This design was run with modified .lib files in place of the original ASAP7 PDK's. Gate delays, capacitances and power were changed (see the excerpt below), so these are not the results of the original ASAP7. The PDK's .lef, .gds and wire RC files are unchanged.

===== src/rtl/game_timer_display_if.sv =====
// Signal bundle between the game-control logic and the timer/display block.
// The master side drives game control; the slave side is the timer itself.
interface game_timer_display_if #(
    parameter int DIGITS = 8
);
    logic                  start;
    logic                  over;
    logic                  dir;
    logic                  load;
    logic [4*DIGITS-1:0]   load_val;
    logic                  blank_lz;
    logic [6:0]            seg;
    logic [DIGITS-1:0]     an;
    logic                  expired;
    logic [4*DIGITS-1:0]   bcd_out;

    modport master (
        output start, over, dir, load, load_val, blank_lz,
        input  seg, an, expired, bcd_out
    );

    modport slave (
        input  start, over, dir, load, load_val, blank_lz,
        output seg, an, expired, bcd_out
    );
endinterface


===== src/rtl/game_timer_display.sv =====
// Native-BCD game timer (up/down with saturation) driving a multiplexed,
// common-anode 7-segment digit array scanned once per clk_1000 cycle.
module game_timer_display #(
    parameter int DIGITS   = 8,
    parameter int TICK_DIV = 1000
) (
    input  logic                 clk_1000,
    input  logic                 rst,
    game_timer_display_if.slave  bus
);

    localparam int W     = 4 * DIGITS;
    localparam int CNT_W = $clog2(TICK_DIV);
    localparam int IDX_W = $clog2(DIGITS);
    localparam logic [CNT_W-1:0] TICK_LAST = CNT_W'(TICK_DIV - 1);
    localparam logic [IDX_W-1:0] IDX_LAST  = IDX_W'(DIGITS - 1);

    logic [W-1:0]      time_q;
    logic [W-1:0]      time_d;
    logic [W-1:0]      inc_val;
    logic [W-1:0]      dec_val;
    logic              expired_q;
    logic              expired_d;
    logic [CNT_W-1:0]  tick_cnt;
    logic              tick;
    logic              all_nines;
    logic              is_zero;
    logic [IDX_W-1:0]  scan_idx;
    logic [DIGITS-1:0] zero_from;
    logic              lz_run;
    logic [3:0]        digit_sel;
    logic              blank_sel;
    logic [6:0]        seg_d;
    logic [6:0]        seg_q;
    logic [DIGITS-1:0] an_d;
    logic [DIGITS-1:0] an_q;

    function automatic logic [W-1:0] bcd_inc(input logic [W-1:0] v);
        logic [W-1:0] r;
        logic         carry;
        r     = v;
        carry = 1'b1;
        for (int i = 0; i < DIGITS; i++) begin
            if (carry) begin
                if (v[4*i +: 4] == 4'd9) begin
                    r[4*i +: 4] = 4'd0;
                end else begin
                    r[4*i +: 4] = v[4*i +: 4] + 4'd1;
                    carry       = 1'b0;
                end
            end
        end
        return r;
    endfunction

    function automatic logic [W-1:0] bcd_dec(input logic [W-1:0] v);
        logic [W-1:0] r;
        logic         borrow;
        r      = v;
        borrow = 1'b1;
        for (int i = 0; i < DIGITS; i++) begin
            if (borrow) begin
                if (v[4*i +: 4] == 4'd0) begin
                    r[4*i +: 4] = 4'd9;
                end else begin
                    r[4*i +: 4] = v[4*i +: 4] - 4'd1;
                    borrow      = 1'b0;
                end
            end
        end
        return r;
    endfunction

    // Presets are user-facing, so out-of-range nibbles are clamped rather than rejected.
    function automatic logic [W-1:0] bcd_clamp(input logic [W-1:0] v);
        logic [W-1:0] r;
        r = v;
        for (int i = 0; i < DIGITS; i++) begin
            if (v[4*i +: 4] > 4'd9) r[4*i +: 4] = 4'd9;
        end
        return r;
    endfunction

    function automatic logic [6:0] seg7(input logic [3:0] d);
        logic [6:0] s;
        case (d)
            4'd0:    s = 7'b1000000;
            4'd1:    s = 7'b1111001;
            4'd2:    s = 7'b0100100;
            4'd3:    s = 7'b0110000;
            4'd4:    s = 7'b0011001;
            4'd5:    s = 7'b0010010;
            4'd6:    s = 7'b0000010;
            4'd7:    s = 7'b1111000;
            4'd8:    s = 7'b0000000;
            4'd9:    s = 7'b0010000;
            default: s = 7'b1111111;
        endcase
        return s;
    endfunction

    always_comb begin
        all_nines = 1'b1;
        for (int i = 0; i < DIGITS; i++) begin
            all_nines = all_nines & (time_q[4*i +: 4] == 4'd9);
        end
    end

    assign is_zero = (time_q == '0);
    assign inc_val = bcd_inc(time_q);
    assign dec_val = bcd_dec(time_q);
    assign tick    = bus.start && !bus.over && !expired_q && (tick_cnt == TICK_LAST);

    // Time update: load beats start=0 beats over beats tick.
    always_comb begin
        time_d    = time_q;
        expired_d = expired_q;
        if (bus.load) begin
            time_d    = bcd_clamp(bus.load_val);
            expired_d = 1'b0;
        end else if (!bus.start) begin
            if (!bus.dir) time_d = '0;
            expired_d = 1'b0;
        end else if (bus.over) begin
            time_d = time_q;
        end else if (tick) begin
            if (!bus.dir) begin
                if (all_nines) expired_d = 1'b1;
                else           time_d    = inc_val;
            end else begin
                if (is_zero) begin
                    expired_d = 1'b1;
                end else begin
                    time_d = dec_val;
                    if (dec_val == '0) expired_d = 1'b1;
                end
            end
        end
    end

    always_ff @(posedge clk_1000 or posedge rst) begin
        if (rst) begin
            time_q    <= '0;
            expired_q <= 1'b0;
        end else begin
            time_q    <= time_d;
            expired_q <= expired_d;
        end
    end

    always_ff @(posedge clk_1000 or posedge rst) begin
        if (rst) begin
            tick_cnt <= '0;
        end else if (bus.load || !bus.start || bus.over) begin
            tick_cnt <= '0;
        end else if (!expired_q) begin
            tick_cnt <= tick ? '0 : tick_cnt + 1'b1;
        end
    end

    // zero_from[i] is set when digits i..DIGITS-1 are all zero.
    always_comb begin
        zero_from = '0;
        lz_run    = 1'b1;
        for (int i = DIGITS - 1; i >= 0; i--) begin
            lz_run       = lz_run & (time_q[4*i +: 4] == 4'd0);
            zero_from[i] = lz_run;
        end
    end

    always_comb begin
        digit_sel = time_q[4*scan_idx +: 4];
        blank_sel = bus.blank_lz && (scan_idx != '0) && zero_from[scan_idx];
        seg_d     = blank_sel ? 7'b1111111 : seg7(digit_sel);
        an_d      = '1;
        an_d[scan_idx] = 1'b0;
    end

    // seg and an register from the same index so they never disagree.
    always_ff @(posedge clk_1000 or posedge rst) begin
        if (rst) begin
            scan_idx <= '0;
            seg_q    <= 7'b1111111;
            an_q     <= '1;
        end else begin
            scan_idx <= (scan_idx == IDX_LAST) ? '0 : scan_idx + 1'b1;
            seg_q    <= seg_d;
            an_q     <= an_d;
        end
    end

    assign bus.seg     = seg_q;
    assign bus.an      = an_q;
    assign bus.expired = expired_q;
    assign bus.bcd_out = time_q;

endmodule


===== src/flat_wrapper.sv =====
// flat-port wrapper written by rule: the top's interface ports become plain ports
module game_timer_display_flat 
#(
    parameter int DIGITS   = 8,
    parameter int TICK_DIV = 1000
)
  (clk_1000, rst, bus_start, bus_over, bus_dir, bus_load, bus_load_val, bus_blank_lz, bus_seg, bus_an, bus_expired, bus_bcd_out);
  game_timer_display_if #(.DIGITS(DIGITS)) bus_i ();
  input  logic clk_1000;
  input  logic rst;
  input wire logic [$bits(bus_i.start)-1:0] bus_start;
  input wire logic [$bits(bus_i.over)-1:0] bus_over;
  input wire logic [$bits(bus_i.dir)-1:0] bus_dir;
  input wire logic [$bits(bus_i.load)-1:0] bus_load;
  input wire logic [$bits(bus_i.load_val)-1:0] bus_load_val;
  input wire logic [$bits(bus_i.blank_lz)-1:0] bus_blank_lz;
  output wire logic [$bits(bus_i.seg)-1:0] bus_seg;
  output wire logic [$bits(bus_i.an)-1:0] bus_an;
  output wire logic [$bits(bus_i.expired)-1:0] bus_expired;
  output wire logic [$bits(bus_i.bcd_out)-1:0] bus_bcd_out;
  assign bus_i.start = bus_start;
  assign bus_i.over = bus_over;
  assign bus_i.dir = bus_dir;
  assign bus_i.load = bus_load;
  assign bus_i.load_val = bus_load_val;
  assign bus_i.blank_lz = bus_blank_lz;
  assign bus_seg = bus_i.seg;
  assign bus_an = bus_i.an;
  assign bus_expired = bus_i.expired;
  assign bus_bcd_out = bus_i.bcd_out;
  game_timer_display #(.DIGITS(DIGITS), .TICK_DIV(TICK_DIV)) u_core (.clk_1000(clk_1000), .rst(rst), .bus(bus_i));
endmodule

===== config.mk =====
export PLATFORM = asap7
export DESIGN_NAME = game_timer_display_flat
export DESIGN_NICKNAME = d
export VERILOG_FILES = /design/src/rtl/game_timer_display_if.sv /design/src/rtl/game_timer_display.sv /design/src/flat_wrapper.sv
export SDC_FILE = /design/constraint.sdc
export NUM_CORES = 1
export LEC_CHECK = 0
export BUFFER_PORTS_ARGS = -buffer_cell BUFx2_ASAP7_75t_R
export CORE_MARGIN = 1
export CORE_UTILIZATION = 55
export CORNER = TC
export DETAILED_ROUTE_END_ITERATION = 10
export GPL_TIMING_DRIVEN = 0
export PLACE_DENSITY_LB_ADDON = 0.2
export SLEW_MARGIN = 20
export SYNTH_ARGS = -nofsm -noshare
export SYNTH_HDL_FRONTEND = slang
export SYNTH_SLANG_ARGS = --single-unit
export TC_NLDM_LIB_FILES = /design/modified/asap7sc7p5t_AO_RVT_TT_nldm_211120.lib /design/modified/asap7sc7p5t_INVBUF_RVT_TT_nldm_220122.lib /design/modified/asap7sc7p5t_OA_RVT_TT_nldm_211120.lib /design/modified/asap7sc7p5t_SIMPLE_RVT_TT_nldm_211120.lib /design/modified/asap7sc7p5t_SEQ_RVT_TT_nldm_220123.lib

===== constraint.sdc =====
# times in ps, capacitances in fF
create_clock -name clk_1000 -period 390 [get_ports clk_1000]
set_input_delay 39 -clock clk_1000 [delete_from_list [all_inputs] [get_ports clk_1000]]
set_output_delay 39 -clock clk_1000 [all_outputs]
set_load 0.5 [all_outputs]

===== asap7_excerpts/config.mk =====
# From asap7/config.mk (excerpt)
# The design's config.mk overrides what is set with ?=.
export DONT_USE_CELLS          = *x1p*_ASAP7* *xp*_ASAP7*
export DONT_USE_CELLS          += SDF* ICG*
export IO_PLACER_H             ?= M4
export IO_PLACER_V             ?= M5
export PLACE_DENSITY ?= 0.60
export MIN_ROUTING_LAYER       ?= M2
export MIN_CLK_ROUTING_LAYER   ?= M4
export MAX_ROUTING_LAYER       ?= M7

===== asap7_excerpts/tech.lef =====
# From asap7/lef/asap7_tech_1x_201209.lef (excerpt)
LAYER M1
  TYPE ROUTING ;
  DIRECTION VERTICAL ;
  PITCH 0.036 ;
  WIDTH 0.018 ;
END M1
LAYER M2
  TYPE ROUTING ;
  DIRECTION HORIZONTAL ;
  WIDTH 0.018 ;
  PITCH 0.045 0.036 ;
END M2
LAYER M3
  TYPE ROUTING ;
  DIRECTION VERTICAL ;
  PITCH 0.036 ;
  WIDTH 0.018 ;
END M3
LAYER M4
  TYPE ROUTING ;
  DIRECTION HORIZONTAL ;
  PITCH 0.048 ;
  WIDTH 0.024 ;
END M4
LAYER M5
  TYPE ROUTING ;
  DIRECTION VERTICAL ;
  PITCH 0.048 ;
  WIDTH 0.024 ;
END M5
LAYER M6
  TYPE ROUTING ;
  DIRECTION HORIZONTAL ;
  PITCH 0.064 ;
  WIDTH 0.032 ;
END M6
LAYER M7
  TYPE ROUTING ;
  DIRECTION VERTICAL ;
  PITCH 0.064 ;
  WIDTH 0.032 ;
  TYPE ROUTING ;
  DIRECTION VERTICAL ;
END M7
# From asap7/lef/asap7sc7p5t_28_R_1x_220121a.lef (excerpt)
SITE asap7sc7p5t
  CLASS CORE ;
  SIZE 0.054 BY 0.270 ;
END asap7sc7p5t

===== asap7_excerpts/setRC.tcl =====
# From asap7/setRC.tcl (excerpt)
# Resistance in kohm and capacitance in fF, per um of wire. Final timing uses extracted values instead.
set_layer_rc -layer M2 -resistance 4.62311E-02 -capacitance 1.84542E-01
set_layer_rc -layer M3 -resistance 3.63251E-02 -capacitance 1.53955E-01
set_layer_rc -layer M4 -resistance 2.03083E-02 -capacitance 1.89434E-01
set_layer_rc -layer M5 -resistance 1.93005E-02 -capacitance 1.71593E-01
set_layer_rc -layer M6 -resistance 1.18619E-02 -capacitance 1.76146E-01
set_layer_rc -layer M7 -resistance 1.25311E-02 -capacitance 1.47030E-01
set_wire_rc -signal -resistance 3.23151E-02 -capacitance 1.73323E-01
set_wire_rc -clock -resistance 5.13971E-02 -capacitance 1.44549E-01

===== asap7_excerpts/modified/cells.lib =====
/* modified .lib: these are not the original PDK's values */
/* Excerpt of the modified library that the flow read. Cells: for some kinds of gate, the type with
   the most instances after synthesis of the first run. It also covers part of the worst setup path
   after synthesis of the first run. Delay tables are given for some arcs of that path, cut to the
   rows and columns near its slews and loads. Of an arc's conditions, only those that set its delay
   on the path are kept. Further tables are examples, with their first few index points only. All
   files have the units and conditions of the first. Other cells, attributes and tables are omitted.
   */
/* /design/modified/asap7sc7p5t_AO_RVT_TT_nldm_211120.lib (modified) */
library (asap7sc7p5t_AO_RVT_TT_nldm_211120) {
  delay_model : table_lookup;
  capacitive_load_unit (1,ff);
  leakage_power_unit : "1pW";
  time_unit : "1ps";
  voltage_unit : "1V";
  nom_voltage : 0.7;
  lu_table_template (delay_template_7x7_x1) {
    variable_1 : input_net_transition;
    variable_2 : total_output_net_capacitance;
  }
  power_lut_template (power_template_7x7_x1) {
    variable_1 : input_transition_time;
    variable_2 : total_output_net_capacitance;
  }
  cell (AO21x1_ASAP7_75t_R) {
    area : 0.08748;
    leakage_power () {
      value : 92.2131;
    }
    pin (Y) {
      direction : output;
      function : "(A1 * A2) + (B)";
      timing () {
        related_pin : "A1";
        timing_sense : positive_unate;
        timing_type : combinational;
        cell_rise (delay_template_7x7_x1) {
          index_1 ("5, 10");
          index_2 ("0.72, 1.44, 2.88");
          values ( \
            "12.6214, 15.0986, 19.6001", \
            "13.46, 15.9361, 20.4334" \
          );
        }
      }
      internal_power () {
        related_pin : "B";
        when : "(!A1 * !A2)";
        rise_power (power_template_7x7_x1) {
          index_1 ("5, 10, 20");
          index_2 ("0.72, 1.44, 2.88");
          values ( \
            "0.128361, 0.13351, 0.137725", \
            "0.123078, 0.127936, 0.132306", \
            "0.117902, 0.121996, 0.127511" \
          );
        }
      }
    }
    pin (A1) {
      direction : input;
      capacitance : 0.44482;
    }
    pin (A2) {
      direction : input;
      capacitance : 0.456016;
    }
    pin (B) {
      direction : input;
      capacitance : 0.45659;
    }
  }
}
/* /design/modified/asap7sc7p5t_INVBUF_RVT_TT_nldm_220122.lib (modified) */
library (asap7sc7p5t_INVBUF_RVT_TT_nldm_211120) {
  lu_table_template (delay_template_7x7_x1) {
    variable_1 : input_net_transition;
    variable_2 : total_output_net_capacitance;
  }
  cell (BUFx2_ASAP7_75t_R) {
    area : 0.0729;
    leakage_power () {
      value : 162.347;
    }
    pin (Y) {
      direction : output;
      function : "A";
    }
    pin (A) {
      direction : input;
      capacitance : 0.470166;
    }
  }
  cell (BUFx6f_ASAP7_75t_R) {
    area : 0.1458;
    pin (Y) {
      direction : output;
      function : "A";
      timing () {
        related_pin : "A";
        timing_sense : positive_unate;
        timing_type : combinational;
        cell_rise (delay_template_7x7_x1) {
          index_1 ("5, 10, 20, 40");
          index_2 ("2.88, 5.76, 11.52");
          values ( \
            "14.6889, 17.1104, 21.3629", \
            "16.4199, 18.8364, 23.095", \
            "19.7255, 22.1322, 26.3731", \
            "24.7103, 27.1907, 31.4782" \
          );
        }
      }
    }
    pin (A) {
      direction : input;
      capacitance : 1.05853;
    }
  }
  cell (INVx1_ASAP7_75t_R) {
    area : 0.04374;
    leakage_power () {
      value : 56.7863;
    }
    pin (Y) {
      direction : output;
      function : "!A";
      timing () {
        related_pin : "A";
        timing_sense : negative_unate;
        timing_type : combinational;
        cell_rise (delay_template_7x7_x1) {
          index_1 ("5, 10");
          index_2 ("0.72, 1.44");
          values ( \
            "5.66386, 8.06982", \
            "7.13348, 9.52504" \
          );
        }
      }
    }
    pin (A) {
      direction : input;
      capacitance : 0.483544;
    }
  }
}
/* /design/modified/asap7sc7p5t_OA_RVT_TT_nldm_211120.lib (modified) */
library (asap7sc7p5t_OA_RVT_TT_nldm_211120) {
  lu_table_template (delay_template_7x7_x1) {
    variable_1 : input_net_transition;
    variable_2 : total_output_net_capacitance;
  }
  power_lut_template (power_template_7x7_x1) {
    variable_1 : input_transition_time;
    variable_2 : total_output_net_capacitance;
  }
  cell (OA211x2_ASAP7_75t_R) {
    area : 0.11664;
    pin (Y) {
      direction : output;
      function : "(A1 * B * C) + (A2 * B * C)";
      timing () {
        related_pin : "A2";
        timing_sense : positive_unate;
        timing_type : combinational;
        cell_rise (delay_template_7x7_x1) {
          index_1 ("5, 10, 20");
          index_2 ("1.44, 2.88");
          values ( \
            "21.0086, 24.394", \
            "22.0938, 25.4867", \
            "24.5923, 28.0108" \
          );
        }
      }
    }
    pin (A1) {
      direction : input;
      capacitance : 0.449045;
    }
    pin (A2) {
      direction : input;
      capacitance : 0.475555;
    }
    pin (B) {
      direction : input;
      capacitance : 0.362307;
    }
    pin (C) {
      direction : input;
      capacitance : 0.372098;
    }
  }
  cell (OA21x2_ASAP7_75t_R) {
    area : 0.10206;
    leakage_power () {
      value : 165.374;
    }
    pin (Y) {
      direction : output;
      function : "(A1 * B) + (A2 * B)";
      internal_power () {
        related_pin : "B";
        when : "(!A1 * A2)";
        rise_power (power_template_7x7_x1) {
          index_1 ("5, 10");
          index_2 ("1.44, 2.88, 5.76");
          values ( \
            "0.19566, 0.205116, 0.214709", \
            "0.191489, 0.200659, 0.210498" \
          );
        }
      }
    }
    pin (A1) {
      direction : input;
      capacitance : 0.510309;
    }
    pin (A2) {
      direction : input;
      capacitance : 0.5381;
    }
    pin (B) {
      direction : input;
      capacitance : 0.526842;
    }
  }
}
/* /design/modified/asap7sc7p5t_SIMPLE_RVT_TT_nldm_211120.lib (modified) */
library (asap7sc7p5t_SIMPLE_RVT_TT_nldm_211120) {
  lu_table_template (delay_template_7x7_x1) {
    variable_1 : input_net_transition;
    variable_2 : total_output_net_capacitance;
  }
  cell (AND3x1_ASAP7_75t_R) {
    area : 0.08748;
    leakage_power () {
      value : 121.92;
    }
    pin (Y) {
      direction : output;
      function : "(A * B * C)";
    }
    pin (A) {
      direction : input;
      capacitance : 0.536677;
    }
    pin (B) {
      direction : input;
      capacitance : 0.503244;
    }
    pin (C) {
      direction : input;
      capacitance : 0.502584;
    }
  }
  cell (AND5x1_ASAP7_75t_R) {
    area : 0.11664;
    pin (Y) {
      direction : output;
      function : "(A * B * C * D * E)";
      timing () {
        related_pin : "E";
        timing_sense : positive_unate;
        timing_type : combinational;
        cell_rise (delay_template_7x7_x1) {
          index_1 ("10, 20");
          index_2 ("5.76, 11.52");
          values ( \
            "45.5965, 63.0181", \
            "46.7742, 64.19" \
          );
        }
      }
    }
    pin (A) {
      direction : input;
      capacitance : 0.469063;
    }
    pin (B) {
      direction : input;
      capacitance : 0.425572;
    }
    pin (C) {
      direction : input;
      capacitance : 0.424728;
    }
    pin (D) {
      direction : input;
      capacitance : 0.426037;
    }
    pin (E) {
      direction : input;
      capacitance : 0.459572;
    }
  }
  cell (NAND2x1_ASAP7_75t_R) {
    area : 0.08748;
    leakage_power () {
      value : 102.184;
    }
    pin (Y) {
      direction : output;
      function : "(!A) + (!B)";
      timing () {
        related_pin : "A";
        timing_sense : negative_unate;
        timing_type : combinational;
        cell_rise (delay_template_7x7_x1) {
          index_1 ("5, 10");
          index_2 ("0.72, 1.44");
          values ( \
            "9.44316, 12.1406", \
            "11.0042, 13.7901" \
          );
        }
      }
    }
    pin (A) {
      direction : input;
      capacitance : 0.881263;
    }
    pin (B) {
      direction : input;
      capacitance : 0.881395;
    }
  }
  cell (NOR2x1_ASAP7_75t_R) {
    area : 0.08748;
    leakage_power () {
      value : 77.9597;
    }
    pin (Y) {
      direction : output;
      function : "(!A * !B)";
    }
    pin (A) {
      direction : input;
      capacitance : 0.75102;
    }
    pin (B) {
      direction : input;
      capacitance : 0.762885;
    }
  }
  cell (NOR3x1_ASAP7_75t_R) {
    area : 0.16038;
    pin (Y) {
      direction : output;
      function : "(!A * !B * !C)";
      timing () {
        related_pin : "B";
        timing_sense : negative_unate;
        timing_type : combinational;
        cell_rise (delay_template_7x7_x1) {
          index_1 ("5, 10");
          index_2 ("0.72, 1.44, 2.88");
          values ( \
            "10.4974, 13.1909, 18.5069", \
            "11.8914, 14.5936, 19.932" \
          );
        }
      }
    }
    pin (A) {
      direction : input;
      capacitance : 0.98688;
    }
    pin (B) {
      direction : input;
      capacitance : 0.958658;
    }
    pin (C) {
      direction : input;
      capacitance : 0.9264;
    }
  }
  cell (OR3x1_ASAP7_75t_R) {
    area : 0.08748;
    leakage_power () {
      value : 100.762;
    }
    pin (Y) {
      direction : output;
      function : "(A) + (B) + (C)";
      timing () {
        related_pin : "A";
        timing_sense : positive_unate;
        timing_type : combinational;
        cell_rise (delay_template_7x7_x1) {
          index_1 ("5, 10, 20");
          index_2 ("0.72, 1.44");
          values ( \
            "7.45063, 9.1644", \
            "8.38902, 10.0995", \
            "9.99902, 11.7137" \
          );
        }
      }
    }
    pin (A) {
      direction : input;
      capacitance : 0.461377;
    }
    pin (B) {
      direction : input;
      capacitance : 0.431388;
    }
    pin (C) {
      direction : input;
      capacitance : 0.431611;
    }
  }
  cell (TIEHIx1_ASAP7_75t_R) {
    area : 0.04374;
    leakage_power () {
      value : 0.587478;
    }
    pin (H) {
      direction : output;
      function : "1";
    }
  }
  cell (XNOR2x2_ASAP7_75t_R) {
    area : 0.16038;
    leakage_power () {
      value : 238.902;
    }
    pin (Y) {
      direction : output;
      function : "(A * B) + (!A * !B)";
      timing () {
        related_pin : "B";
        timing_sense : negative_unate;
        timing_type : combinational;
        when : "!A";
        cell_fall (delay_template_7x7_x1) {
          index_1 ("5, 10, 20");
          index_2 ("1.44, 2.88");
          values ( \
            "24.5732, 27.2043", \
            "25.6414, 28.2482", \
            "27.5315, 30.1558" \
          );
        }
      }
    }
    pin (A) {
      direction : input;
      capacitance : 0.729491;
    }
    pin (B) {
      direction : input;
      capacitance : 0.705261;
    }
  }
}
/* /design/modified/asap7sc7p5t_SEQ_RVT_TT_nldm_220123.lib (modified) */
library (asap7sc7p5t_SEQ_RVT_TT_nldm_220123) {
  lu_table_template (delay_template_7x7) {
    variable_1 : input_net_transition;
    variable_2 : total_output_net_capacitance;
  }
  power_lut_template (passive_power_template_7x1) {
    variable_1 : input_transition_time;
  }
  cell (DFFASRHQNx1_ASAP7_75t_R) {
    area : 0.37908;
    leakage_power () {
      value : 285.669;
    }
    pin (QN) {
      direction : output;
      function : "IQN";
      timing () {
        related_pin : "CLK";
        timing_sense : non_unate;
        timing_type : rising_edge;
        cell_rise (delay_template_7x7) {
          index_1 ("5, 10, 20");
          index_2 ("0.72, 1.44");
          values ( \
            "32.3102, 35.5777", \
            "33.3967, 36.6632", \
            "35.5106, 38.788" \
          );
        }
      }
    }
    pin (CLK) {
      direction : input;
      capacitance : 0.476786;
      internal_power () {
        when : "(!D * !RESETN * !SETN * !QN)";
        rise_power (passive_power_template_7x1) {
          index_1 ("5, 10");
          values ( \
            "0.371149, 0.36711" \
          );
        }
      }
    }
    pin (D) {
      direction : input;
      capacitance : 0.578529;
    }
    pin (RESETN) {
      direction : input;
      capacitance : 0.761984;
    }
    pin (SETN) {
      direction : input;
      capacitance : 1.11183;
    }
    ff (IQN,IQNN) {
      clear : "!SETN";
      clocked_on : "CLK";
      next_state : "!D";
      preset : "!RESETN";
    }
  }
}

The following results are with the modified .lib, not the original.
* Yosys cells after proc, flatten, opt, wreduce, memory -nomap -nowiden
Memories as Yosys holds them, arrays and structs flattened. Cells that the tools add are included.
Operators by class: add/sub/neg operators 18, order comparisons 10, equal/unequal tests 25, shifts and indexed selects 1, multiplexer cells 89, bitwise gates (word level) 15, reductions and logical operators 31
Operators with widths (number):
- $mux W32 | 8
- $mux W4 | 38
- $logic_not A32 Y1 | 2
- $reduce_and A6 Y1 | 7
- $mux W1 | 36
- $add A4 B1 Y4 const B | 8
- $eq A4 B4 Y1 const B | 8
- $gt A4 B4 Y1 const B | 8
- $logic_not A4 Y1 | 8
- $ne A4 B1 Y1 const B | 8
- $shiftx A32 B6 Y4 | 1
- $sub A4 B1 Y4 const B | 8
- $mux W10 | 3
- $and A1 B1 Y1 | 14
- $add A10 B1 Y10 const B | 1
- $eq A10 B10 Y1 const B | 1
- $not A8 Y8 | 1
- $mux W7 | 1
- $logic_and A1 B1 Y1 | 6
- $ne A3 B2 Y1 const B | 2
- $ne A5 B2 Y1 const B | 1
- $ne A5 B5 Y1 const B | 1
- $reduce_and A5 Y1 | 1
- $lt A3 B4 Y1 const B | 1
- 13 further kinds | 16
Word-level totals: bits in registers 61, bits in read-only memories 112, input port bits 39, output and inout bits 48, logic and storage cells 203, memories kept 1
Memories:
- (no name shown) | depth 16, bits a word 7, read ports 1, clocked after Yosys merged registers in 0, write ports 0, line game_timer_display.sv:86 | case (d)

* Logic depth before layout (Yosys ltp)
Gate-level depths: netlist of the first run.
depth after elaboration 17, depth in mapped cells 11, gate-level depth less buffers 7

* Least setup slack after synthesis of the first run
OpenSTA, ideal clock, no wires.
path type register to register, start point register u_core.time_q[3], in the netlist u_core.bus.bcd_out[3], end point register u_core.expired_q, in the netlist u_core.bus.expired, library setup time 11.6 ps, data arrival time 264.2 ps, data required time 378.4 ps, setup slack 114.2 ps, stages on the path, launching flop included 12, path buffers 4, period minus slack after synthesis 275.8 ps, cells stage by stage DFFASRHQNx1 BUFx6f AND4x1 BUFx6f AND3x1 BUFx3 AND5x1 XNOR2x2 NOR3x1 AND4x1 OA211x2 BUFx3
On the way: cells in the longest elaborated chain, start to end 12, elaborated cells between the ends (all ways) 36, classes of those cells 1 x add/sub; 3 x eq/ne; 21 x mux; 7 x bitwise; 4 x reduce/logical
Ends and longest elaborated chain:
- start, declared | line game_timer_display.sv:18 | logic [W-1:0] time_q;
- start signal, assigned | line game_timer_display.sv:146 | time_q <= time_d;
- $logic_not A4 Y1 | line game_timer_display.sv:63 | if (v[4*i +: 4] == 4'd0) begin
- $mux W1 | line game_timer_display.sv:63
- $mux W1 (6 in series) | line game_timer_display.sv:62 | if (borrow) begin
- $mux W4 | line game_timer_display.sv:62
- $logic_not A32 Y1 | line game_timer_display.sv:135 | if (dec_val == '0) expired_d = 1'b1;
- $ne A5 B2 Y1 (no line)
- $reduce_and A4 Y1 (no line)
- end signal, assigned | line game_timer_display.sv:147 | expired_q <= expired_d;
- end, declared | line game_timer_display.sv:22 | logic expired_q;
Several ways; a longest one is shown, not always the timed one. The select of a mux whose other input is x is not followed. A chain may end at the register's enable or synchronous reset.

* Worst setup path in the final report of the first run
start point register u_core.time_q[17], in the netlist u_core.bus.bcd_out[17], end point register u_core.time_q[7], in the netlist u_core.bus.bcd_out[7]
On the way: cells in the longest elaborated chain, start to end 7, elaborated cells between the ends (all ways) 9, classes of those cells 3 x eq/ne; 4 x bitwise; 2 x reduce/logical
Ends and longest elaborated chain:
- $eq A4 B4 Y1 | line game_timer_display.sv:105 | all_nines = all_nines & (time_q[4*i +: 4] == 4'd9);
- $and A1 B1 Y1 (4 in series) | line game_timer_display.sv:105
- $ne A4 B4 Y1 (no line)
- $reduce_and A6 Y1 (no line) *
Every way passes the cells marked *; elsewhere a longest branch is shown, timed or not.

* The excerpt's cells in the synthesized netlist of the first run
Cells by type:
- INVx1 | number 75, total area 3.280 sq um
- DFFASRHQNx1 | number 61, total area 23.124 sq um
- AO21x1 | number 61, total area 5.336 sq um
- BUFx2 | number 50, total area 3.645 sq um
- NAND2x1 | number 49, total area 4.287 sq um
- OA21x2 | number 46, total area 4.695 sq um
- OR3x1 | number 38, total area 3.324 sq um
- OA211x2 | number 36, total area 4.199 sq um
- AND3x1 | number 32, total area 2.799 sq um
- NOR2x1 | number 24, total area 2.100 sq um
- XNOR2x2 | number 15, total area 2.406 sq um
- BUFx6f | number 4, total area 0.583 sq um
- AND5x1 | number 4, total area 0.467 sq um
- NOR3x1 | number 3, total area 0.481 sq um
- TIEHIx1 | number 1, total area 0.044 sq um
- other types (25) | number 165, total area 19.318 sq um
- all cells | number 664, total area 80.088 sq um

* Worst setup path after synthesis of the first run, arc by arc
OpenSTA, ideal clock, no wires.
Launch: path type register to register, clock arrival at the launching flip-flop 0.0 ps
Arcs:
- DFFASRHQNx1 | timing arc CLK to QN, transitions rise to rise, input transition 0.0 ps, fanout 1, load 1.06 fF, arc delay 32.8 ps
- BUFx6f | timing arc A to Y, transitions rise to rise, input transition 14.2 ps, fanout 9, load 5.20 fF, arc delay 19.7 ps
- AND4x1 | timing arc D to Y, transitions rise to rise, input transition 12.0 ps, fanout 1, load 1.06 fF, arc delay 24.2 ps
- BUFx6f | timing arc A to Y, transitions rise to rise, input transition 13.2 ps, fanout 9, load 4.68 fF, arc delay 19.0 ps
- AND3x1 | timing arc B to Y, transitions rise to rise, input transition 11.3 ps, fanout 2, load 1.06 fF, arc delay 19.3 ps
- BUFx3 | timing arc A to Y, transitions rise to rise, input transition 11.8 ps, fanout 10, load 4.93 fF, arc delay 23.1 ps
- AND5x1 | timing arc E to Y, transitions rise to rise, input transition 18.7 ps, fanout 3, load 1.70 fF, arc delay 34.3 ps
- XNOR2x2 | timing arc B to Y, transitions rise to fall, input transition 18.5 ps, fanout 1, load 0.96 fF, arc delay 26.4 ps
- NOR3x1 | timing arc B to Y, transitions fall to rise, input transition 7.5 ps, fanout 1, load 0.54 fF, arc delay 10.5 ps
- AND4x1 | timing arc A to Y, transitions rise to rise, input transition 12.0 ps, fanout 1, load 0.48 fF, arc delay 19.7 ps
- OA211x2 | timing arc A2 to Y, transitions rise to rise, input transition 9.3 ps, fanout 1, load 0.55 fF, arc delay 19.9 ps
- BUFx3 | timing arc A to Y, transitions rise to rise, input transition 8.7 ps, fanout 1, load 0.58 fF, arc delay 15.2 ps
End of the path: data arrival time 264.2 ps, data required time 378.4 ps, setup slack 114.2 ps

The following results are with the modified .lib, not the original.
==> results of run 1 <==
==> stage by stage <==
| step | instance area, µm² | hold slack (ps) |
|---|---|---|
| floorplan | 82.7 | 27.2 |
| global placement | 91.5 | 28.5 |
| detailed placement | 92.1 | 28.8 |
| CTS | 93.9 | 0.0470 |
| global route | 94.0 | 3.81 |
| finish | 94.0 | 6.38 |
==> where the power goes <==
part / switching (W) / internal [W] / total [W]
combinational: 0.000143 / 0.000184 / 0.000327
sequential: 0.0000117 / 0.000235 / 0.000246
clock: 0.0000764 / 0.0000754 / 0.000152
total: 0.000231 / 0.000494 / 0.000725
==> worst register-to-register path: stages, from the launching register on <==
cell	delay, ps
DFFASRHQNx1	35
BUFx2	33
AND4x1	39
AND2x2	26
AND3x1	23
BUFx6f	22
AO31x2	26
AOI211x1	17
BUFx6f	30
OA211x2	33
AOI21x1	9
==> final cells by class <==
| class | instances | area, µm² |
|---|---|---|
| Buffer | 59 | 4.67 |
| Clock buffer | 9 | 0.919 |
| Clock inverter | 7 | 0.802 |
| Fill cell | 823 | 48.4 |
| Inverter | 77 | 3.41 |
| Multi-Input combinational cell | 466 | 48.9 |
| Sequential cell | 61 | 23.1 |
| Tap cell | 88 | 2.57 |
| Tie cell | 61 | 2.67 |
| Timing Repair Buffer | 89 | 6.98 |
==> Yosys cell counts (3+ instances only) <==
library cell / count / area (µm²)
XNOR2x2: 15 / 2.41
BUFx2: 50 / 3.65
OA21x2: 46 / 4.69
AO22x1: 4 / 0.525
AO32x1: 11 / 1.28
OA211x2: 36 / 4.20
AO222x2: 3 / 0.525
AND4x1: 29 / 2.96
NOR2x1: 24 / 2.10
AO21x1: 61 / 5.34
AOI211x1: 3 / 0.525
AND3x1: 32 / 2.80
NAND2x1: 49 / 4.29
AOI22x1: 3 / 0.437
AO221x1: 4 / 0.583
OAI22x1: 6 / 0.875
BUFx3: 5 / 0.437
DFFASRHQNx1: 61 / 23.1
OR2x2: 11 / 0.962
NOR3x1: 3 / 0.481
XOR2x2: 5 / 0.802
OAI21x1: 16 / 1.87
OR4x1: 11 / 1.12
AND5x1: 4 / 0.467
AOI21x1: 9 / 1.05
AO33x2: 8 / 1.17
OR3x1: 38 / 3.32
BUFx6f: 4 / 0.583
AND2x2: 24 / 2.10
INVx1: 75 / 3.28
==> per-layer routing <==
metal | GRT usage | vias to the layer above | share of wire
M1 | - | 2629 | -
M2 | 0.296 | 3860 | 0.34
M3 | 0.253 | 663 | 0.48
M4 | 0.0366 | 82 | 0.14
M5 | 0.0363 | 0 | 0.038
M6 | 0 | 0 | 0
M7 | 0 | - | 0
==> state kept, by name, indices dropped and copies added, names as in the netlist <==
register / flops
u_core.scan_idx: 3
u_core.bus.bcd_out: 32
u_core.bus.seg: 7
u_core.bus.an: 8
u_core.bus.expired: 1
u_core.tick_cnt: 10
==> logic make-up after synthesis <==
logic type,after synthesis,synth area share
and+or+nand+nor,229,0.264
DFF,61,0.289
xor gates and xnor gates,20,0.0401
other,1,0.000546
AOI/OAI and AO/OA,217,0.306
buffers and inverters,136,0.101
==> how the worst max path moves through the flow <==
stage                                  to                    from
CTS                 u_core.bus.bcd_out[7]  u_core.bus.bcd_out[17]
finish              u_core.bus.bcd_out[7]  u_core.bus.bcd_out[17]
floorplan              u_core.bus.expired   u_core.bus.bcd_out[3]
global route        u_core.bus.bcd_out[7]  u_core.bus.bcd_out[17]
global placement         u_core.bus.an[7]                     rst
detailed placement  u_core.bus.bcd_out[7]  u_core.bus.bcd_out[17]
==> run summary, run 1 <==
Final GP Congestion: 0.623
Nets: 863
io pins: 87
pre-CTS WS: 94.1 ps
WS Path Type: flip-flop to flip-flop
total grt overflow: 0
Port Buffers: 85
clock period minus worst slack: 306 ps
routed length on M3: 1000 µm
Non-Filler Instances: 917
Hold Path Origin: bus_load_val[30]
gr usage total: 0.127
pins over their slew limit: 0
TritonCTS Buffers: 9
setup-violating endpoint count in the final report: 0
ys async rst share: 1.00
share of layout cells above drive strength 1: 0.391
Synth Flop Type: DFFASRHQNx1
sequential area share after synthesis: 0.289
Yosys warnings: 1
cell mode on critical path: BUFx6f
ANT cells: 0
via count: 7234
count of different cell masters after synthesis: 40
R2R Setup Slk: 84 ps
worst vdd ir: 2.38 mV
FF-to-FF End: u_core.bus.bcd_out[7]
clk slew on worst S/H paths: 23 ps
Yosys reg bits: 61
Post-CTS Setup Bufs: 0
Die Y: 14.1 µm
max frequency: 3260 MHz
clock skew: 3.69 ps
FP Rows: 44
global-route wire length before repair: 3200 µm
M4 WL: 293 µm
TritonRoute pass-1 iters: 4
RSZ-0062 raised after global routing: no
crit-path leading delay family: simple AND/OR/NAND/NOR gates
Setup Total Neg Slack: 0 ps
Starting Density: 0.562
largest net degree at the start of global routing: 26
most frequent cells in the layout: BUFx2, INVx1, AO21x1, DFFASRHQNx1, TIEHIx1
Mapped Avg Cell Area: 0.121 µm²
Hold Path End: u_core.bus.bcd_out[30]
max-cap violations: 0
start of the worst register-to-register path: u_core.bus.bcd_out[17]
hold crit path type: input pin to flip-flop
Worst-Skew Late Latency: 63 ps
final period utilization: 0.786
r2r worst-path depth: 10
commonest non-fill, non-tap cell in the layout: BUFx2
vias in the first global route: 6389
clk buf depth: 2
Num Clock Sinks: 61
drt via density: 7.89
final design utilization: 0.660
Crit. End Element: flip-flop
WP data required: 441 ps
cell area power density: 7710 mW/mm²
CP max stage delay: 38 ps
Worst Path Max Fanout: 10
Design Power: 0.000725 W
slew at the pin closest to its max-slew limit: 83.3 ps
WL/cell: 2.26 µm
Hold Crit Depth: 4
Buf/Inv on CP: 3
CP cell instances: BUFx2 -> AND4x1 -> AND2x2 -> AND3x1 -> BUFx6f -> AO31x2 -> AOI211x1 -> BUFx6f -> OA211x2 -> AOI21x1
Slew headroom: 0.740
Core Area: 142 µm²
Mapped Cells: 664
CTS tree: built
final wirelength: 2070 µm
HPWL after DPL: 1590 µm
# resized after CTS: 0
DR DRC count: 0
wl on M2: 700 µm
CP arrival: 358 ps
Die Wd: 14.1 µm
area added between synthesis and finish: 17.4%
H-tree levels: 3
mapped cell area: 80.1 µm²
Slowest cell on crit path: AND4x1
Hold Buf Count CTS: 1
Worst path depth: 10
crit path launch type: flip-flop
DIE AREA: 198 µm²
First DRT Iteration DRCs: 201
leakage power: 73.0 nW
outcome: finished, final reports clean
endpoints failing hold: 0
final worst slack: 83.5 ps
clk root buf: BUFx4
DRT antenna net count: 0
placed instance count: 899
Power figures use the tool's default switching activity.
==> run 2: changes to the inputs <==
CORE_UTILIZATION = 53   (was 55)
clock period = 255 ps   (was 390 ps; I/O delays follow)
The following results are with the modified .lib, not the original.
==> run summary, run 2 (synthesized netlist as in run 1, its figures left out) <==
outcome: finished, final reports clean
clock period minus worst slack: 254 ps
Final GP Congestion: 0.603
wl on M2: 711 µm
Slew headroom: 0.680
share of layout cells above drive strength 1: 0.445
clock skew: 4.16 ps
routed length on M3: 1090 µm
design area: 100 µm²
ANT cells: 0
WS Path Type: flip-flop to flip-flop
RSZ-0062 raised after global routing: yes
Filler cells: 824
Core Area: 149 µm²
Top Metal Used: M6
area added between synthesis and finish: 25.2%
clk root buf: BUFx4
io pins: 87
drt via density: 7.76
max-cap violations: 0
First DRT Iteration DRCs: 231
commonest non-fill, non-tap cell in the layout: BUFx2
largest net degree at the start of global routing: 24
hold crit path type: input pin to flip-flop
global-route wire length before repair: 3300 µm
WP data required: 306 ps
worst vdd ir: 3.65 mV
Worst Path Max Fanout: 8
vias in the first global route: 6479
Die Y: 14.3 µm
DRT antenna net count: 0
CP arrival: 305 ps
setup-violating endpoint count in the final report: 0
TritonRoute pass-1 iters: 6
CTS tree: built
final wirelength: 2200 µm
Num Clock Sinks: 61
Worst-Skew Late Latency: 63 ps
DR DRC count: 0
total grt overflow: 0
max frequency: 3940 MHz
Die Wd: 14.3 µm
H-tree levels: 3
Area after DPL: 92.4 µm²
hold slack: 2.17 ps
final period utilization: 0.997
DIE AREA: 204 µm²
WL/cell: 2.26 µm
clk buf depth: 2
leakage power: 86.0 nW
Nets: 915
gr usage total: 0.125
Port Buffers: 85
Crit. End Element: flip-flop
via count: 7535
TritonCTS Buffers: 9
pins over their slew limit: 0
most frequent cells in the layout: BUFx2, INVx1
endpoints failing hold: 0
Design Power: 0.00118 W
cell area power density: 11700 mW/mm²
crit path launch type: flip-flop
HPWL after DPL: 1580 µm
M4 WL: 315 µm
slew at the pin closest to its max-slew limit: 102 ps
Starting Density: 0.538
max reg flops: 32
FP Rows: 45
clk slew on worst S/H paths: 22 ps
final design utilization: 0.673
## run 2: cell count changes in the layout (fill, tap and decap cells not counted), sizes merged
cell / delta
CKINVDC: -1
BUF: +53
## run 2: metal layers
metal  global-route usage  vias to the layer above
M7                      0                        -
M6                      0                        0
M5                 0.0383                        2
M4                 0.0273                       92
M3                  0.250                      713
M2                  0.292                     3996
M1                      -                     2732
## run 2: timing repair
| action | 4_1_cts | 5_1_grt |
|---|---|---|
| hold buffers | 4 | 3 |
| endpoints found under the setup margin | 34 | 29 |
| gates resized for setup | 23 | 21 |
| pin swaps | 13 | 13 |
| setup buffers | 26 | 41 |
| gates cloned | 1 | 0 |
| endpoints found under the hold margin | 23 | 3 |
## run 2: path summary, 6_finish.rpt
| kind | to | depth (start not counted) | startpoint | slack, ps |
|---|---|---|---|---|
| max | u_core.bus.bcd_out[7] | 8 | u_core.bus.bcd_out[4] | 0.9 |
| min | u_core.tick_cnt[2] | 4 | bus_over | 2 |
| max reg2reg | u_core.bus.bcd_out[7] | 8 | u_core.bus.bcd_out[4] | 0.9 |
| min reg2reg | u_core.scan_idx[0] | 0 | u_core.scan_idx[0] | 30 |
| min in group asynchronous | u_core.bus.bcd_out[19] | 3 | rst | 10 |
| max in group asynchronous | u_core.bus.an[1] | 4 | rst | 160 |
## run 2: area by class of cell
type                            count  area, µm²  area share
Multi-Input combinational cell    466       49.8       0.497
Sequential cell                    61       23.1       0.231
Timing Repair Buffer              162       13.9       0.138
Inverter                           77       3.48      0.0347
Buffer                             38       3.25      0.0324
Tie cell                           61       2.67      0.0266
Tap cell                           90       2.62      0.0262
Clock buffer                       10       1.02      0.0102
Clock inverter                      6      0.437     0.00436
## run 2: critical path: stages (launching register included)
cell,delay (ps)
DFFASRHQNx1,43
BUFx3,27
OR4x1,25
OR5x1,35
NOR3x2,17
AOI211x1,25
BUFx6f,28
OA211x2,30
AOI21x1,9
## run 2: stage by stage
| step | instances | setup TNS [ps] | setup WS (ps) |
|---|---|---|---|
| after floorplan | 724 | -39.5 | -12.6 |
| after global placement | 899 | -1253 | -42.6 |
| after detailed placement | 901 | -634 | -38.8 |
| after CTS | 932 | -180 | -18.5 |
| after global routing | 971 | -8.29 | -3.30 |
| final | 971 | 0 | 0.888 |
## run 2: power breakdown
group          switching (W)  internal, W  total (W)
registers          0.0000308     0.000359   0.000390
clock network       0.000108     0.000119   0.000226
logic               0.000221     0.000338   0.000559
total               0.000359     0.000816    0.00118
==> run 3: changes to the inputs <==
CORE_UTILIZATION = 40   (was 53)
The following results are with the modified .lib, not the original.
==> run summary, run 3 (synthesized netlist as in run 1, its figures left out) <==
outcome: finished, final reports clean
HPWL after DPL: 1700 µm
Psw: 0.000376 W
largest net degree at the start of global routing: 24
WL/cell: 2.35 µm
Final GP Congestion: 0.605
clk root buf: BUFx4
io pins: 87
leakage power: 83.5 nW
sw frac: 0.317
vias in the first global route: 6740
crit path from: u_core.bus.bcd_out[5]
total grt overflow: 0
First DRT Iteration DRCs: 234
TritonCTS Buffers: 9
FP Rows: 52
Top Metal Used: M5
logic gate share of total power: 0.462
WS Path Type: flip-flop to flip-flop
worst vdd ir: 3.33 mV
clk buf depth: 2
Core Area: 198 µm²
drt via density: 7.58
Hold Crit Depth: 3
Starting Density: 0.405
final wirelength: 2290 µm
Filler cells: 1081
gr usage total: 0.105
routed length on M3: 1110 µm
clock period minus worst slack: 253 ps
Num Clock Sinks: 61
Seq pwr share: 0.327
most frequent cells in the layout: BUFx2, INVx1, AO21x1, DFFASRHQNx1, TIEHIx1
M4 WL: 257 µm
internal power: 0.000808 W
RSZ-0062 raised after global routing: yes
area added between synthesis and finish: 25.2%
Die Wd: 16.1 µm
CP arrival: 305 ps
endpoints failing hold: 0
DR DRC count: 0
DRT antenna net count: 0
max frequency: 3960 MHz
Worst-Skew Late Latency: 64 ps
CTS tree: built
Crit. End Element: flip-flop
placed instance count: 915
hold crit path type: input pin to flip-flop
Slowest cell on crit path: DFFASRHQNx1
H-tree levels: 3
Die Y: 16.1 µm
Slew headroom: 0.740
max reg flops: 32
wl on M2: 829 µm
CP cell instances: AND4x2 -> BUFx6f -> AND4x2 -> AND3x1 -> XNOR2x2 -> NOR3x1 -> AND4x1 -> OA211x2
FF-to-FF End: u_core.bus.expired
CP max stage delay: 48 ps
commonest non-fill, non-tap cell in the layout: BUFx2
clock skew: 4.67 ps
crit path launch type: flip-flop
Port Buffers: 85
slew at the pin closest to its max-slew limit: 83.2 ps
cell mode on critical path: AND4x2
Nets: 905
R2R Setup Slk: 2 ps
Setup Total Neg Slack: 0 ps
ANT cells: 0
setup-violating endpoint count in the final report: 0
Area after DPL: 92.9 µm²
pins over their slew limit: 0
clock power share: 0.211
max-cap violations: 0
clk slew on worst S/H paths: 25 ps
DIE AREA: 261 µm²
cell area power density: 11800 mW/mm²
share of layout cells above drive strength 1: 0.437
Non-Filler Instances: 975
WP data required: 307 ps
r2r worst-path depth: 8
hold slack: 2.98 ps
final period utilization: 0.991
Worst Path Max Fanout: 7
start of the worst register-to-register path: u_core.bus.bcd_out[5]
TritonRoute pass-1 iters: 4
global-route wire length before repair: 3500 µm
crit path capture: u_core.bus.expired
design area: 100 µm²
via count: 7392
-- run 3: changes by cell type in the layout (fill, tap and decap cells not counted), sizes merged --
cell,previous run,this run
BUF,210,199
CKINVDC,0,3
INV,83,81
-- run 3: metrics by stage --
stage	power [W]	setup WS, ps	util
2_1_floorplan	0.000765	-12.6	-
3_3_place_gp	0.000875	-46.2	0.466
3_5_place_dp	0.000883	-38.3	0.469
4_1_cts	0.00117	-14.8	0.499
5_1_grt	0.00122	-2.79	0.507
6_report	0.00118	2.28	0.507
-- run 3: repair_timing --
action / 4_1_cts / 5_1_grt
hold buffers: 12 / 2
pin swaps: 5 / 15
resized for setup: 18 / 17
endpoints found under the hold margin: 29 / 3
cloned: 1 / 0
setup endpoints to repair: 34 / 28
setup buffers: 36 / 15
-- run 3: worst min path at each step --
| stage | start | endpoint | slack [ps] |
|---|---|---|---|
| final | bus_start | u_core.tick_cnt[2] | 3 |
| after global routing | bus_start | u_core.tick_cnt[2] | 0.9 |
| after CTS | bus_load_val[3] | u_core.bus.bcd_out[3] | 0.1 |
| after detailed placement | u_core.scan_idx[0] | u_core.scan_idx[0] | 29 |
| after global placement | u_core.scan_idx[0] | u_core.scan_idx[0] | 29 |
| after floorplan | u_core.scan_idx[0] | u_core.scan_idx[0] | 27 |
-- run 3: critical path: cells and delay by family, from the launching register on --
kind	cells	cell delay, ps
and+or+nand+nor	5	124
xor gates and xnor gates	1	27
AOI/OAI and AO/OA	1	21
DFF	1	48
buffers and inverters	1	19
-- run 3: per-layer routing --
metal  track usage  up-vias
M1               -     2712
M2           0.244     4045
M3           0.208      546
M4          0.0285       89
M5          0.0344        0
M6               0        0
M7               0        -
-- run 3: power groups by stage --
stage          sequential, W  combinational, W  clock (W)
4_1_cts             0.000385          0.000532   0.000252
3_3_place_gp        0.000386          0.000489          0
2_1_floorplan       0.000382          0.000383          0
3_5_place_dp        0.000386          0.000498          0
6_report            0.000387          0.000547   0.000250
5_1_grt             0.000389          0.000569   0.000261
-- run 3: area by class of cell --
type | count | area (µm²) | share of cell area
inverter | 77 | 3.47 | 0.0346
sequential | 61 | 23.1 | 0.231
timing repair buffer | 152 | 12.7 | 0.126
tap | 104 | 3.03 | 0.0302
clock buffer | 9 | 0.919 | 0.00916
tie | 61 | 2.67 | 0.0266
multi-input combinational | 466 | 49.6 | 0.495
buffer | 38 | 3.44 | 0.0343
clock inverter | 7 | 1.34 | 0.0134
